`config.mk`:
```
export PLATFORM = asap7
export DESIGN_NAME = instr_fetch_unit
export DESIGN_NICKNAME = d
export VERILOG_FILES = /design/src/rtl/instr_fetch_unit_pkg.sv /design/src/rtl/fetch_queue.sv /design/src/rtl/instr_fetch_unit.sv
export SDC_FILE = /design/constraint.sdc
export NUM_CORES = 1
export LEC_CHECK = 0
export ABC_AREA = 1
export BUFFER_PORTS_ARGS = -buffer_cell BUFx2_ASAP7_75t_R
export CORE_ASPECT_RATIO = 0.6
export CORE_MARGIN = 1.5
export CORE_UTILIZATION = 40
export CORNER = BC
export DETAILED_ROUTE_END_ITERATION = 7
export PLACE_DENSITY = 0.62
export REMOVE_ABC_BUFFERS = 1
export SLEW_MARGIN = 30
export SYNTH_ARGS = -nofsm -noshare
export SYNTH_HDL_FRONTEND = slang
export SYNTH_SLANG_ARGS = --single-unit
```
`constraint.sdc`:
```
# times in ps, capacitances in fF
create_clock -name clk -period 691 [get_ports clk]
set_input_delay 34.55 -clock clk [delete_from_list [all_inputs] [get_ports clk]]
set_output_delay 34.55 -clock clk [all_outputs]
set_load 2 [all_outputs]
```
`src/rtl/instr_fetch_unit_pkg.sv`:
```
// Shared processor definitions for the IF stage: datapath widths, reset PC
// and the fetch-queue entry layout.
package instr_fetch_unit_pkg;

  localparam int ADDR_W = 32;
  localparam int DATA_W = 32;

  localparam logic [ADDR_W-1:0] RESET_PC = '0;

  typedef struct packed {
    logic [ADDR_W-1:0] pc;
    logic [DATA_W-1:0] instr;
    logic              filled;
  } fq_entry_t;

endpackage

```
`src/rtl/fetch_queue.sv`:
```
// In-order fetch buffer: entries are allocated at grant, filled at response
// and popped by decode. Pointers carry an extra MSB so full != empty.
module fetch_queue
  import instr_fetch_unit_pkg::*;
#(
  parameter int DEPTH = 4,
  localparam int PW   = $clog2(DEPTH) + 1
) (
  input  logic              clk,
  input  logic              rst,
  input  logic              alloc,
  input  logic [ADDR_W-1:0] alloc_pc,
  input  logic              fill,
  input  logic [DATA_W-1:0] fill_instr,
  input  logic              pop,
  input  logic              clear,
  output logic [PW-1:0]     count,
  output logic [PW-1:0]     in_flight,
  output fq_entry_t         head
);

  fq_entry_t       entries [DEPTH];
  logic [PW-1:0]   alloc_ptr;
  logic [PW-1:0]   fill_ptr;
  logic [PW-1:0]   rd_ptr;

  // NOTE: the whole array is reset (not just the filled bits) so the
  // decode-facing pc/instr read 0 out of reset; cheap at this depth.
  always_ff @(posedge clk or posedge rst) begin
    if (rst) begin
      alloc_ptr <= '0;
      fill_ptr  <= '0;
      rd_ptr    <= '0;
      for (int i = 0; i < DEPTH; i++) begin
        entries[i] <= '{pc: RESET_PC, instr: '0, filled: 1'b0};
      end
    end else if (clear) begin
      alloc_ptr <= '0;
      fill_ptr  <= '0;
      rd_ptr    <= '0;
      for (int i = 0; i < DEPTH; i++) begin
        entries[i].filled <= 1'b0;
      end
    end else begin
      // Alloc, fill and pop always target distinct slots under the protocol.
      if (alloc) begin
        entries[alloc_ptr[PW-2:0]].pc     <= alloc_pc;
        entries[alloc_ptr[PW-2:0]].filled <= 1'b0;
        alloc_ptr                         <= alloc_ptr + 1'b1;
      end
      if (fill) begin
        entries[fill_ptr[PW-2:0]].instr  <= fill_instr;
        entries[fill_ptr[PW-2:0]].filled <= 1'b1;
        fill_ptr                         <= fill_ptr + 1'b1;
      end
      if (pop) begin
        entries[rd_ptr[PW-2:0]].filled <= 1'b0;
        rd_ptr                         <= rd_ptr + 1'b1;
      end
    end
  end

  assign count     = alloc_ptr - rd_ptr;
  assign in_flight = alloc_ptr - fill_ptr;
  assign head      = entries[rd_ptr[PW-2:0]];

endmodule

```
`src/rtl/instr_fetch_unit.sv`:
```
// IF-stage fetch engine: issues in-order imem requests for currentPC,
// buffers responses and hands them to decode; drops stale data on redirect.
module instr_fetch_unit
  import instr_fetch_unit_pkg::*;
#(
  parameter int DEPTH = 4
) (
  input  logic              clk,
  input  logic              rst,
  input  logic [ADDR_W-1:0] currentPC,
  output logic              PCWrite,
  input  logic              redirect,
  output logic              imem_req,
  output logic [ADDR_W-1:0] imem_addr,
  input  logic              imem_gnt,
  input  logic              imem_rvalid,
  input  logic [DATA_W-1:0] imem_rdata,
  output logic              if_valid,
  output logic [DATA_W-1:0] if_instr,
  output logic [ADDR_W-1:0] if_pc,
  input  logic              id_ready
);

  localparam int PW = $clog2(DEPTH) + 1;

  logic [PW-1:0] count;
  logic [PW-1:0] in_flight;
  logic [PW-1:0] drop_cnt;
  logic [PW:0]   occupancy;
  fq_entry_t     head;
  logic          grant;
  logic          fill;
  logic          pop;

  // Stale responses still owed by memory occupy slots, so they count
  // against the issue budget just like buffered entries.
  assign occupancy = {1'b0, count} + {1'b0, drop_cnt};
  assign imem_req  = !rst && !redirect && (occupancy < (PW + 1)'(DEPTH));
  assign imem_addr = currentPC;
  assign grant     = imem_req && imem_gnt;
  assign PCWrite   = grant || redirect;

  assign fill     = imem_rvalid && (drop_cnt == '0) && !redirect;
  assign if_valid = !rst && !redirect && head.filled && (count != '0);
  assign pop      = if_valid && id_ready;
  assign if_instr = head.instr;
  assign if_pc    = head.pc;

  // NOTE: sequential state uses non-blocking assignments only, so every
  // right-hand side here sees the pre-edge values.
  always_ff @(posedge clk or posedge rst) begin
    if (rst) begin
      drop_cnt <= '0;
    end else if (redirect) begin
      drop_cnt <= drop_cnt + in_flight - {{(PW-1){1'b0}}, imem_rvalid};
    end else if (imem_rvalid && (drop_cnt != '0)) begin
      drop_cnt <= drop_cnt - 1'b1;
    end
  end

  fetch_queue #(.DEPTH(DEPTH)) u_queue (
    .clk        (clk),
    .rst        (rst),
    .alloc      (grant),
    .alloc_pc   (currentPC),
    .fill       (fill),
    .fill_instr (imem_rdata),
    .pop        (pop),
    .clear      (redirect),
    .count      (count),
    .in_flight  (in_flight),
    .head       (head)
  );

endmodule

```
# After elaboration in Yosys (flattened, before gate mapping)
# Cells that the tools add are included.
# op_classes
addsub	9
mul	0
div_mod_pow	0
order_cmp	7
n_eq_ne	0
n_shift	0
muxes	35
bitwise_logic	3
n_reduce_logical	22
# ops
op	n
$bwmux 260	5
$mux 260	5
$demux 65 s2	5
$mux 65	3
$bmux 65 s2	1
$mux 33	1
$mux 3	8
$logic_and 1x1->1	12
$add 3x1->3 const B	3
$ge 3x3->1 const B	3
$lt 3x1->1 const B	3
$not 2->3	3
$reduce_bool 2->1	4
$mux 1	7
$reduce_bool 3->1	2
$sub 3x3->3	2
$add 3x3->4	1
$lt 4x3->1 const B	1
$add 3x3->3	1
$logic_not 3->1	1
$sub 3x1->3	1
$sub 3x1->3 const B	1
$logic_not 1->1	2
$logic_or 1x1->1	1
# totals
register_bits	272
latch_bits	0
ram_bits	0
romBits	0
input_bits	70
out_inout_bits	99
elab_cells	92
n_memories	0

# Depth between registers and ports, before layout
# Gate-level depths: netlist of run 1.
# depth
depth_word	16
mapped_depth	13

# Hierarchy
# Synthesis of run 1 repeated with hierarchy kept, for this count alone.
# hier_totals
cells_unflattened	1810
hier_area_um2	265.312
# by_module_without_submodules
module	instances	cells_per_inst	area_each_um2
fetch_queue	1	1716	255.806
instr_fetch_unit	1	94	9.506

# Worst setup path before layout of run 1
# No wires, ideal clock.
# synth_path
path_type	register -> register
start	reg drop_cnt[0]
end	reg drop_cnt[2]
arrival_ps	317.8
required_time_ps	676.0
path_slack_ps	358.2
path_stages_with_launch	11
path_buffers	0
synth_period_minus_slack_ps	332.8
path_cell_list	DFFASRHQNx1 INVx1 FAx1 FAx1 NAND2x1 FAx1 XOR2x2 XOR2x2 XOR2x2 AOI21x1 OAI21x1
# synth_between
elab_chain_len	3
elab_cells_between_ends	8
# synth_rtl
element	line	rtl
start, declared	instr_fetch_unit.sv:28	logic [PW-1:0] drop_cnt;
start signal, assigned	instr_fetch_unit.sv:55	drop_cnt <= drop_cnt + in_flight - {{(PW-1){1'b0}}, imem_rvalid};
start signal, assigned	instr_fetch_unit.sv:57	drop_cnt <= drop_cnt - 1'b1;
$add 3x3->3, or another cell as far along	instr_fetch_unit.sv:55	
$sub 3x1->3, or another cell as far along	instr_fetch_unit.sv:55	
$mux 3 / $reduce_bool 2->1 (equally long branches)	n/a	
# Several ways; a longest one is shown, not always the timed one. The select of a mux whose other input is x is not followed.
# A chain may end at the register's enable or synchronous reset.

# Worst setup path in the final report of run 1
# layout_path
start	reg u_queue.alloc_ptr[0]
end	reg u_queue.alloc_ptr[0]
# layout_between
elab_chain_len	6
elab_cells_between_ends	9
# layout_rtl
element	line	rtl
start, declared	fetch_queue.sv:23	logic [PW-1:0] alloc_ptr;
start signal, assigned	fetch_queue.sv:49	alloc_ptr <= alloc_ptr + 1'b1;
$sub 3x3->3	fetch_queue.sv:63	assign count = alloc_ptr - rd_ptr;
$add 3x3->4	instr_fetch_unit.sv:37	assign occupancy = {1'b0, count} + {1'b0, drop_cnt};
$lt 4x3->1	instr_fetch_unit.sv:38	assign imem_req = !rst && !redirect && (occupancy < (PW + 1)'(DEPTH));
$logic_and 1x1->1	instr_fetch_unit.sv:38	
$logic_and 1x1->1	instr_fetch_unit.sv:40	assign grant = imem_req && imem_gnt;
$reduce_bool 2->1 (no line)	n/a	
# Several ways; a longest one is shown, not always the timed one. The select of a mux whose other input is x is not followed.

==> impl_metrics.py, run 1 <==
metrics = {
    "global_routing": {
        "grt_pass1_wl_microns": 7290,
        "groute.usage.overall": 0.0811,
        "grt_max_degree": 105,
        "grtUsagem4": 0.0146,
        "grt.busiest_layer": "M2",
        "grt_pass1_vias": 13370,
        "m3_usage": 0.157,
        "grtUsagem2": 0.211,
        "grt_overflow": 0,
    },
    "power_and_ir_drop": {
        "ir_drop_v": 0.00212,
        "cellPowerDensity_nw_per_um2": 7530,
        "leakage_nw": 99.9,
    },
    "yosys": {
        "async_flop_share": 1.00,
        "yosysTopAreaCellShare": 0.481,
        "ys_types": 34,
        "ys_seq_elements": 272,
        "postSynthAreaPerCell_sq_um": 0.141,
        "syn_area_sq_um": 215,
        "synth_flop_cell": "DFFASRHQNx1",
        "synth_warnings": 1,
        "yosysTopAreaCell": "DFFASRHQNx1",
        "syn_inst": 1520,
        "ys_top_cells_by_area": "DFFASRHQNx1 (48%), OAI21x1 (15%), INVx1 (7.2%), NOR2x1 (6.2%), AO21x1 (5.3%)",
        "yosysSeqAreaShare": 0.481,
    },
    "final_layout": {
        "syn_to_final_growth_pct": 12.9,
        "diodes": 0,
        "drive_above_1_share": 0.148,
        "fin_util": 0.462,
        "fillers": 2669,
        "final_nets": 1972,
        "layout_commonest_cell": "INVx1",
        "final_cell_mix": "INVx1 (353), OAI21x1 (276), DFFASRHQNx1 (272), TIEHIx1 (272), BUFx2 (205)",
    },
    "sta": {
        "finalCritPeriodShare": 0.638,
        "fin_tns_setup_ps": 0,
        "hold_viol": 0,
        "clock_skew_ps": 8.69,
        "slew_viol_final": 0,
        "period_minus_slack_ps": 441,
        "worst_slew_pin_slew_ps": 207,
        "finalSetupViolCount": 0,
        "rsz0062_at_grt": "no",
        "max_slew_margin": 0.353,
        "max_freq_mhz": 2270,
    },
    "detailed_routing": {
        "ant_nets": 0,
        "viasPerCell": 7.19,
        "dr.pass1.iters": 4,
        "drt_iter0_drc": 422,
        "m3_wirelength_microns": 2180,
        "drc_errors": 0,
        "wl_m2_microns": 1950,
        "dr_wl_m4_microns": 389,
        "dr_total_vias": 14858,
        "wl_microns": 4670,
        "wl_per_cell_microns": 2.26,
    },
    "die": {
        "ioPinCount": 169,
        "start_util": 0.409,
        "fp.dieW_microns": 32.9,
        "rows": 65,
        "die_h_microns": 20.9,
        "dieArea_sq_um": 689,
        "core_sq_um": 524,
    },
    "hold_path": {
        "whs_path_depth": 4,
        "hp-start": "currentPC[10]",
        "holdPathEnd": "u_queue.entries[43]",
        "hold_path_class": "in2reg",
    },
    "worst_setup_path": {
        "end_kind": "flip-flop",
        "crit_chain": "INVx1 -> NOR2x1 -> FAx1 -> NAND2x1 -> AOI21x1 -> NOR2x1 -> NAND3x2 -> BUFx3 -> XOR2x1 -> NOR2x1",
        "worstPathArrival_ps": 494,
        "cp_common_cell": "NOR2x1",
        "cp_slowest_cell": "DFFASRHQNx1",
        "cp_num_buf_inv": 2,
        "reg2regPathDepth": 10,
        "critPathMaxStageDelay_ps": 72,
        "cp_top_family": "simple AND/OR/NAND/NOR gates",
        "ff2ff_setup_slack_ps": 250,
        "crit_type": "reg2reg",
        "reg2reg_from": "u_queue.alloc_ptr[0]",
        "startpoint_type": "flip-flop",
        "required_ps": 744,
        "rr_endpoint": "u_queue.alloc_ptr[0]",
        "cp_max_fo": 43,
    },
    "clock_tree": {
        "htree_num_levels": 1,
        "clock_path_buffers": 3,
        "cts_tree": "done",
        "clock_latency_ps": 67,
        "clkSinkCount": 272,
        "clock-root-buffer": "BUFx8",
        "cts_buffers": 15,
        "clkTransAtPathRegs_ps": 25,
    },
    "placed_design": {
        "portBuffers": 168,
        "hpwl_microns": 2880,
        "place_congestion": 0.548,
    },
    "job": {
        "cap_violations": 0,
    },
    "run_status": {
        "outcome": "complete, no violations",
    },
}
==> cells in the mapped netlist, types with 2 or more instances <==
master / number
AND2x2: 5
AO21x1: 131
AO221x1: 65
AO22x1: 64
AOI21x1: 10
BUFx2: 99
BUFx3: 10
BUFx4f: 2
BUFx6f: 21
DFFASRHQNx1: 272
FAx1: 5
INVx1: 354
INVx2: 2
NAND2x1: 13
NAND2x2: 7
NAND3x1: 4
NOR2x1: 151
NOR2x2: 3
OAI21x1: 276
OR2x2: 2
OR4x1: 2
XNOR2x2: 2
XOR2x1: 2
XOR2x2: 8
==> power by group <==
group / switching (mW) / total [mW] / internal, mW
clock network: 0.209 / 0.416 / 0.206
registers: 0.0529 / 0.706 / 0.653
logic: 0.392 / 0.704 / 0.311
==> worst max path at each step <==
stage / startpoint / end / slack, ps / cells past startpoint
2_1_floorplan: rst / drop_cnt[0] / 138 / 1
3_3_place_gp: u_queue.alloc_ptr[0] / u_queue.alloc_ptr[0] / 268 / 10
3_5_place_dp: u_queue.alloc_ptr[0] / u_queue.alloc_ptr[0] / 269 / 10
4_1_cts: u_queue.alloc_ptr[0] / PCWrite / 251 / 9
5_1_grt: u_queue.alloc_ptr[0] / u_queue.alloc_ptr[0] / 239 / 10
6_report: u_queue.alloc_ptr[0] / u_queue.alloc_ptr[0] / 250 / 10
==> stage by stage <==
stage	setup WS, ps	power, mW	instance area, sq um	hold slack (ps)	instances
after global routing	239	1.90	242	0.853	2067
after detailed placement	269	1.42	234	43.7	2005
after floorplan	138	1.27	215	30.2	1659
after global placement	268	1.41	234	43.8	2005
final	250	1.82	242	0.614	2067
after CTS	251	1.84	242	0.499	2065
==> worst register-to-register path, stage by stage (launching register included) <==
cell,delay [ps]
DFFASRHQNx1,72
INVx1,38
NOR2x1,18
FAx1,50
NAND2x1,21
AOI21x1,10
NOR2x1,17
NAND3x2,47
BUFx3,92
XOR2x1,53
NOR2x1,10
==> logic make-up (layout without fill, tap and decap cells) <==
logic type | Yosys count | after routing | synth area share
compound gates | 548 | 548 | 0.293
xor+xnor | 13 | 13 | 0.00992
fa+ha+maj | 5 | 5 | 0.00476
buf+inv | 488 | 601 | 0.126
flops | 272 | 272 | 0.481
other cells | 1 | 272 | 0.000204
simple gates | 193 | 193 | 0.0853
==> repair_timing <==
action                                 CTS  global route
hold buffers                            36             0
setup buffers                            0             0
endpoints found under the hold margin  132             0
resized for setup                        0             0
==> state kept, by name, indices dropped and copies added, names as in the netlist <==
register,cells
u_queue.fill_ptr,3
u_queue.alloc_ptr,3
u_queue.entries,260
u_queue.rd_ptr,3
drop_cnt,3
==> metal layers <==
layer,share of wire,vias up
M7,0,-
M6,0,0
M5,0.031,0
M4,0.083,161
M3,0.47,876
M2,0.42,8519
M1,-,5302
==> layout make-up <==
cell class | instances | area (sq um) | share of cell area
inverter | 356 | 15.6 | 0.0645
tap | 163 | 4.75 | 0.0196
multi-input combinational | 759 | 84.5 | 0.349
clock buffer | 19 | 5.03 | 0.0208
sequential | 272 | 103 | 0.426
timing repair buffer | 221 | 17.0 | 0.0702
tie | 272 | 11.9 | 0.0491
clock inverter | 5 | 0.365 | 0.00150
No activity file was read; power rests on OpenSTA's default activity.
==> inputs of run 2 (changes only) <==
==> constraint.sdc (replaced) <==
# times in ps, capacitances in fF
create_clock -name clk -period 420 [get_ports clk]
set_input_delay 21 -clock clk [delete_from_list [all_inputs] [get_ports clk]]
set_output_delay 21 -clock clk [all_outputs]
set_load 2 [all_outputs]
==> run 2 against run 1 <==
Against the previous run:
- final cell count up 6.3%
- critical path depth grew 1
- flip-flop and latch count did not move
- worst setup slack worse by 220 ps
- die area is the same
- clock skew fell by 1.7 ps
- hold slack improved by 1.2 ps
- sequential share of layout area is 1.8 points lower
- first-iteration DRC count up 2.6%
==> impl_metrics.py, run 2 (synthesis results as in run 1) <==
metrics = {
    "global_routing": {
        "groute.usage.overall": 0.0848,
        "grt_max_degree": 86,
        "grt_pass1_wl_microns": 7600,
        "grt_pass1_vias": 14072,
        "grt_overflow": 0,
    },
    "sta": {
        "hold_viol": 0,
        "fin_ws_ps": 33.9,
        "slew_viol_final": 0,
        "max_slew_margin": 0.468,
        "hold_slack_ps": 1.80,
        "finalCritPeriodShare": 0.919,
        "max_freq_mhz": 2590,
        "finalSetupViolCount": 0,
        "clock_skew_ps": 6.94,
        "period_minus_slack_ps": 386,
        "rsz0062_at_grt": "no",
        "worst_slew_pin_slew_ps": 170,
    },
    "placed_design": {
        "hpwl_microns": 3150,
        "place_congestion": 0.549,
        "portBuffers": 168,
        "dp_slack_ps": 71.2,
        "dp.cells": 2034,
    },
    "clock_tree": {
        "post_cts.resized_instances": 0,
        "clock_path_buffers": 3,
        "htree_num_levels": 1,
        "cts_tree": "done",
        "cts_buffers": 15,
        "clkSinkCount": 272,
        "clock_latency_ps": 66,
        "clkTransAtPathRegs_ps": 18,
        "clock-root-buffer": "BUFx8",
    },
    "power_and_ir_drop": {
        "ir_drop_v": 0.00388,
        "leakage_nw": 110,
        "switching_power_mw": 1.09,
        "internal_power_mw": 1.97,
        "pwr-share-clk": 0.234,
        "power.total_mw": 3.07,
        "cellPowerDensity_nw_per_um2": 12100,
        "p_sw_frac": 0.357,
        "power.share.sequential": 0.378,
        "p_comb_frac": 0.388,
    },
    "worst_setup_path": {
        "reg2regPathDepth": 10,
        "crit_chain": "BUFx3 -> INVx1 -> NOR2x1 -> FAx1 -> NAND2x1 -> AOI21x1 -> NOR2x1 -> NAND3x2 -> BUFx3 -> NAND2x1 -> BUFx2",
        "cp_slowest_cell": "FAx1",
        "required_ps": 399,
        "rr_endpoint": "drop_cnt[2]",
        "startpoint_type": "flip-flop",
        "ff2ff_setup_slack_ps": 66,
        "crit_type": "reg2out",
        "worstPathArrival_ps": 365,
        "reg2reg_from": "drop_cnt[0]",
        "cp_max_fo": 15,
        "critPathMaxStageDelay_ps": 47,
        "end_kind": "output port",
    },
    "detailed_routing": {
        "dr_total_vias": 15364,
        "wl_microns": 4830,
        "dr.pass1.iters": 6,
        "viasPerCell": 6.99,
        "wl_m2_microns": 1950,
        "dr_wl_m4_microns": 484,
        "ant_nets": 0,
        "wl_per_cell_microns": 2.20,
        "m3_wirelength_microns": 2250,
        "drt_iter0_drc": 433,
        "drc_errors": 0,
    },
    "die": {
        "ioPinCount": 169,
        "start_util": 0.409,
        "fp.dieW_microns": 32.9,
        "die_h_microns": 20.9,
        "core_sq_um": 524,
        "dieArea_sq_um": 689,
        "rows": 65,
    },
    "final_layout": {
        "final_nets": 2101,
        "drive_above_1_share": 0.203,
        "fillers": 2771,
        "syn_to_final_growth_pct": 18.0,
        "diodes": 0,
        "regMostFlops": "u_queue.entries",
        "layout_commonest_cell": "INVx1",
        "final_cell_mix": "INVx1 (353), BUFx2 (304), OAI21x1 (276)",
        "largest_reg_flops": 260,
        "fin_util": 0.483,
        "stdcell_count": 2197,
    },
    "hold_path": {
        "hp-start": "imem_rdata[2]",
        "whs_path_depth": 5,
        "holdPathEnd": "u_queue.entries[133]",
        "hold_path_class": "in2reg",
    },
    "run_status": {
        "outcome": "complete, no violations",
    },
    "job": {
        "cap_violations": 0,
    },
}
==> run 2: cell count changes in the layout (fill, tap and decap cells not counted) <==
| cell | change |
|---|---|
| BUFx12 | +1 |
| INVx3 | -5 |
| BUFx8 | +1 |
| BUFx2 | +99 |
| INVx4 | +2 |
| BUFx3 | +18 |
| BUFx6f | +11 |
| INVx5 | +3 |
==> run 2: power groups by stage <==
stage	logic, mW	registers (mW)	clock network [mW]
detailed placement	1.17	1.18	0
finish	1.19	1.16	0.716
CTS	1.20	1.16	0.728
floorplan	0.909	1.18	0
global placement	1.16	1.18	0
global route	1.26	1.17	0.750
==> run 2: final cells by class <==
cell class                 count  area [sq um]  area share
inverter                     356          15.6      0.0617
tie                          272          11.9      0.0470
clock buffer                  20          5.37      0.0212
tap                          163          4.75      0.0188
sequential                   272           103       0.407
multi-input combinational    759          84.5       0.334
timing repair buffer         350          27.5       0.109
clock inverter                 5         0.481     0.00190
==> run 2: worst max-delay path: cells and delay by family (launching register included) <==
kind	cells	cell delay, ps
buf+inv	4	103
simple gates	5	92
fa+ha+maj	1	47
flops	1	40
compound gates	1	10
==> run 2: how the worst max path moves through the flow <==
| stage | from | endpoint | slack [ps] |
|---|---|---|---|
| 2_1_floorplan | rst | drop_cnt[0] | -119 |
| 3_3_place_gp | drop_cnt[0] | drop_cnt[2] | 73 |
| 3_5_place_dp | drop_cnt[0] | drop_cnt[2] | 71 |
| 4_1_cts | u_queue.alloc_ptr[0] | PCWrite | 31 |
| 5_1_grt | u_queue.alloc_ptr[0] | PCWrite | 19 |
| 6_report | u_queue.alloc_ptr[0] | PCWrite | 34 |
==> run 2: what timing repair did <==
action,CTS,global route
hold endpoints to repair,269,35
hold buffers,132,4
setup buffers,0,0
==> run 2: metrics by stage <==
step	TNS [ps]	instance area [sq um]
after floorplan	-37192	215
after global placement	0	237
after detailed placement	0	237
after CTS	0	252
after global routing	0	253
final	0	253
==> run 2: layer usage <==
layer | share of wire | GRT usage | vias to the layer above
M6 | 0 | 0 | 0
M1 | - | - | 5562
M2 | 0.40 | 0.222 | 8684
M5 | 0.031 | 0.0139 | 2
M4 | 0.10 | 0.0164 | 152
M7 | 0 | 0 | -
M3 | 0.46 | 0.163 | 964
==> inputs of run 3 (changes only) <==
--- a/config.mk
+++ b/config.mk
@@ -8,7 +8,7 @@
 export ABC_AREA = 1
 export BUFFER_PORTS_ARGS = -buffer_cell BUFx2_ASAP7_75t_R
 export CORE_ASPECT_RATIO = 0.6
-export CORE_MARGIN = 1.5
+export CORE_MARGIN = 1
 export CORE_UTILIZATION = 40
 export CORNER = BC
 export DETAILED_ROUTE_END_ITERATION = 7
==> run 3 against run 2 <==
Against the previous run:
- the flow now finishes with violations (hold timing)
- critical path depth is 1 lower
- maximum frequency is 8.3% higher
- flip-flop and latch count stayed put
- utilization is 1.2 points lower
- die area is 7.7% lower
- cell area is 0.91% lower
- sequential power hardly changed
- critical path type unchanged
==> impl_metrics.py, run 3 (synthesis results as in run 1) <==
metrics = {
    "run_status": {
        "outcome": "finished with violations",
        "violations": "hold timing",
    },
    "die": {
        "fp.dieW_microns": 31.9,
        "start_util": 0.403,
        "dieArea_sq_um": 636,
        "rows": 66,
        "die_h_microns": 19.9,
        "ioPinCount": 169,
        "core_sq_um": 532,
    },
    "worst_setup_path": {
        "ff2ff_setup_slack_ps": 84,
        "required_ps": 399,
        "cp_max_fo": 20,
        "crit_type": "reg2out",
        "startpoint_type": "flip-flop",
        "reg2reg_from": "u_queue.alloc_ptr[0]",
        "rr_endpoint": "u_queue.entries[54]",
        "reg2regPathDepth": 12,
        "end_kind": "output port",
        "worstPathArrival_ps": 336,
    },
    "hold_path": {
        "hp-start": "imem_rdata[28]",
        "hold_path_class": "in2reg",
        "whs_path_depth": 5,
        "holdPathEnd": "u_queue.entries[29]",
    },
    "sta": {
        "max_slew_margin": 0.442,
        "finalSetupViolCount": 0,
        "max_freq_mhz": 2800,
        "slew_viol_final": 0,
        "rsz0062_at_grt": "no",
        "finalCritPeriodShare": 0.849,
        "worst_slew_pin_slew_ps": 178,
        "hold_viol": 6,
        "period_minus_slack_ps": 357,
        "fin_ws_ps": 63.3,
        "hold_slack_ps": -0.835,
        "clock_skew_ps": 5.78,
    },
    "clock_tree": {
        "clkTransAtPathRegs_ps": 23,
        "clock_path_buffers": 3,
        "clock-root-buffer": "BUFx8",
        "cts_tree": "done",
        "cts_setup_buffers": 0,
        "clkSinkCount": 272,
        "htree_num_levels": 1,
        "clock_latency_ps": 65,
        "post_cts.resized_instances": 0,
        "cts_buffers": 15,
    },
    "job": {
        "cap_violations": 0,
    },
    "placed_design": {
        "dp.cells": 2033,
        "portBuffers": 168,
        "place_congestion": 0.542,
        "hpwl_microns": 3050,
        "dpl_cell_area_sq_um": 236,
        "dp_slack_ps": 85.9,
    },
    "power_and_ir_drop": {
        "ir_drop_v": 0.00400,
        "pwr-share-clk": 0.234,
        "p_sw_frac": 0.355,
        "power.total_mw": 3.06,
        "switching_power_mw": 1.09,
        "internal_power_mw": 1.97,
        "cellPowerDensity_nw_per_um2": 12200,
        "p_comb_frac": 0.387,
        "power.share.sequential": 0.379,
        "leakage_nw": 108,
    },
    "detailed_routing": {
        "dr_total_vias": 15189,
        "wl_microns": 4700,
        "dr.pass1.iters": 4,
        "drt_iter0_drc": 363,
        "drc_errors": 0,
        "ant_nets": 0,
        "viasPerCell": 6.98,
        "wl_per_cell_microns": 2.16,
    },
    "final_layout": {
        "syn_to_final_growth_pct": 17.0,
        "fin_util": 0.471,
        "final_nets": 2078,
        "diodes": 0,
        "regMostFlops": "u_queue.entries",
        "layout_commonest_cell": "INVx1",
        "stdcell_count": 2177,
        "final_cell_mix": "INVx1 (353), BUFx2 (288), OAI21x1 (276)",
        "drive_above_1_share": 0.193,
        "design_area_sq_um": 251,
        "largest_reg_flops": 260,
    },
    "global_routing": {
        "grt_pass1_wl_microns": 7350,
        "grt_overflow": 0,
        "grt_max_degree": 66,
        "groute.usage.overall": 0.0897,
        "grt_pass1_vias": 13946,
    },
}
run 3: power groups by stage:
stage	Combinational (mW)	Clock [mW]	Sequential, mW
after floorplan	0.909	0	1.18
after global placement	1.15	0	1.18
after detailed placement	1.16	0	1.18
after CTS	1.19	0.725	1.16
after global routing	1.25	0.750	1.17
final	1.18	0.714	1.16
run 3: worst max-delay path by stage:
stage,start,endpoint
floorplan,rst,drop_cnt[0]
global placement,u_queue.alloc_ptr[0],u_queue.entries[54]
detailed placement,u_queue.alloc_ptr[0],u_queue.entries[54]
CTS,u_queue.alloc_ptr[0],PCWrite
global route,u_queue.alloc_ptr[0],PCWrite
finish,u_queue.alloc_ptr[0],PCWrite
run 3: layout make-up:
| type | count | area [sq um] |
|---|---|---|
| Fill cell | 2793 | 281 |
| Sequential cell | 272 | 103 |
| Multi-Input combinational cell | 759 | 84.5 |
| Timing Repair Buffer | 327 | 25.1 |
| Inverter | 356 | 15.6 |
| Tie cell | 272 | 11.9 |
| Clock buffer | 21 | 5.44 |
| Tap cell | 166 | 4.84 |
| Clock inverter | 4 | 0.365 |
run 3: through the flow:
step	TNS (ps)	hold WS, ps
6_report	0	-0.835
4_1_cts	0	0.248
2_1_floorplan	-37192	16.7
3_5_place_dp	0	43.7
5_1_grt	0	1.39
3_3_place_gp	0	43.6
run 3: per-layer routing:
layer	global-route usage	vias up	wire (microns)
M5	0.0147	0	149
M2	0.235	8656	1950
M3	0.171	867	2140
M4	0.0196	151	457
M1	-	5515	-
M7	0	-	0
M6	0	0	0
run 3: what timing repair did:
action,CTS,global route
endpoints found under the hold margin,284,0
hold buffers,119,0
endpoints found under the setup margin,0,0
run 3: worst max-delay path: stages (launching register included):
cell and delay (ps):
DFFASRHQNx1 39, BUFx3 23, INVx1 23, NOR2x1 16, FAx1 47, NAND2x1 20
AOI21x1 10, NOR2x1 16, NAND3x2 34, NAND2x1 18, BUFx2 20
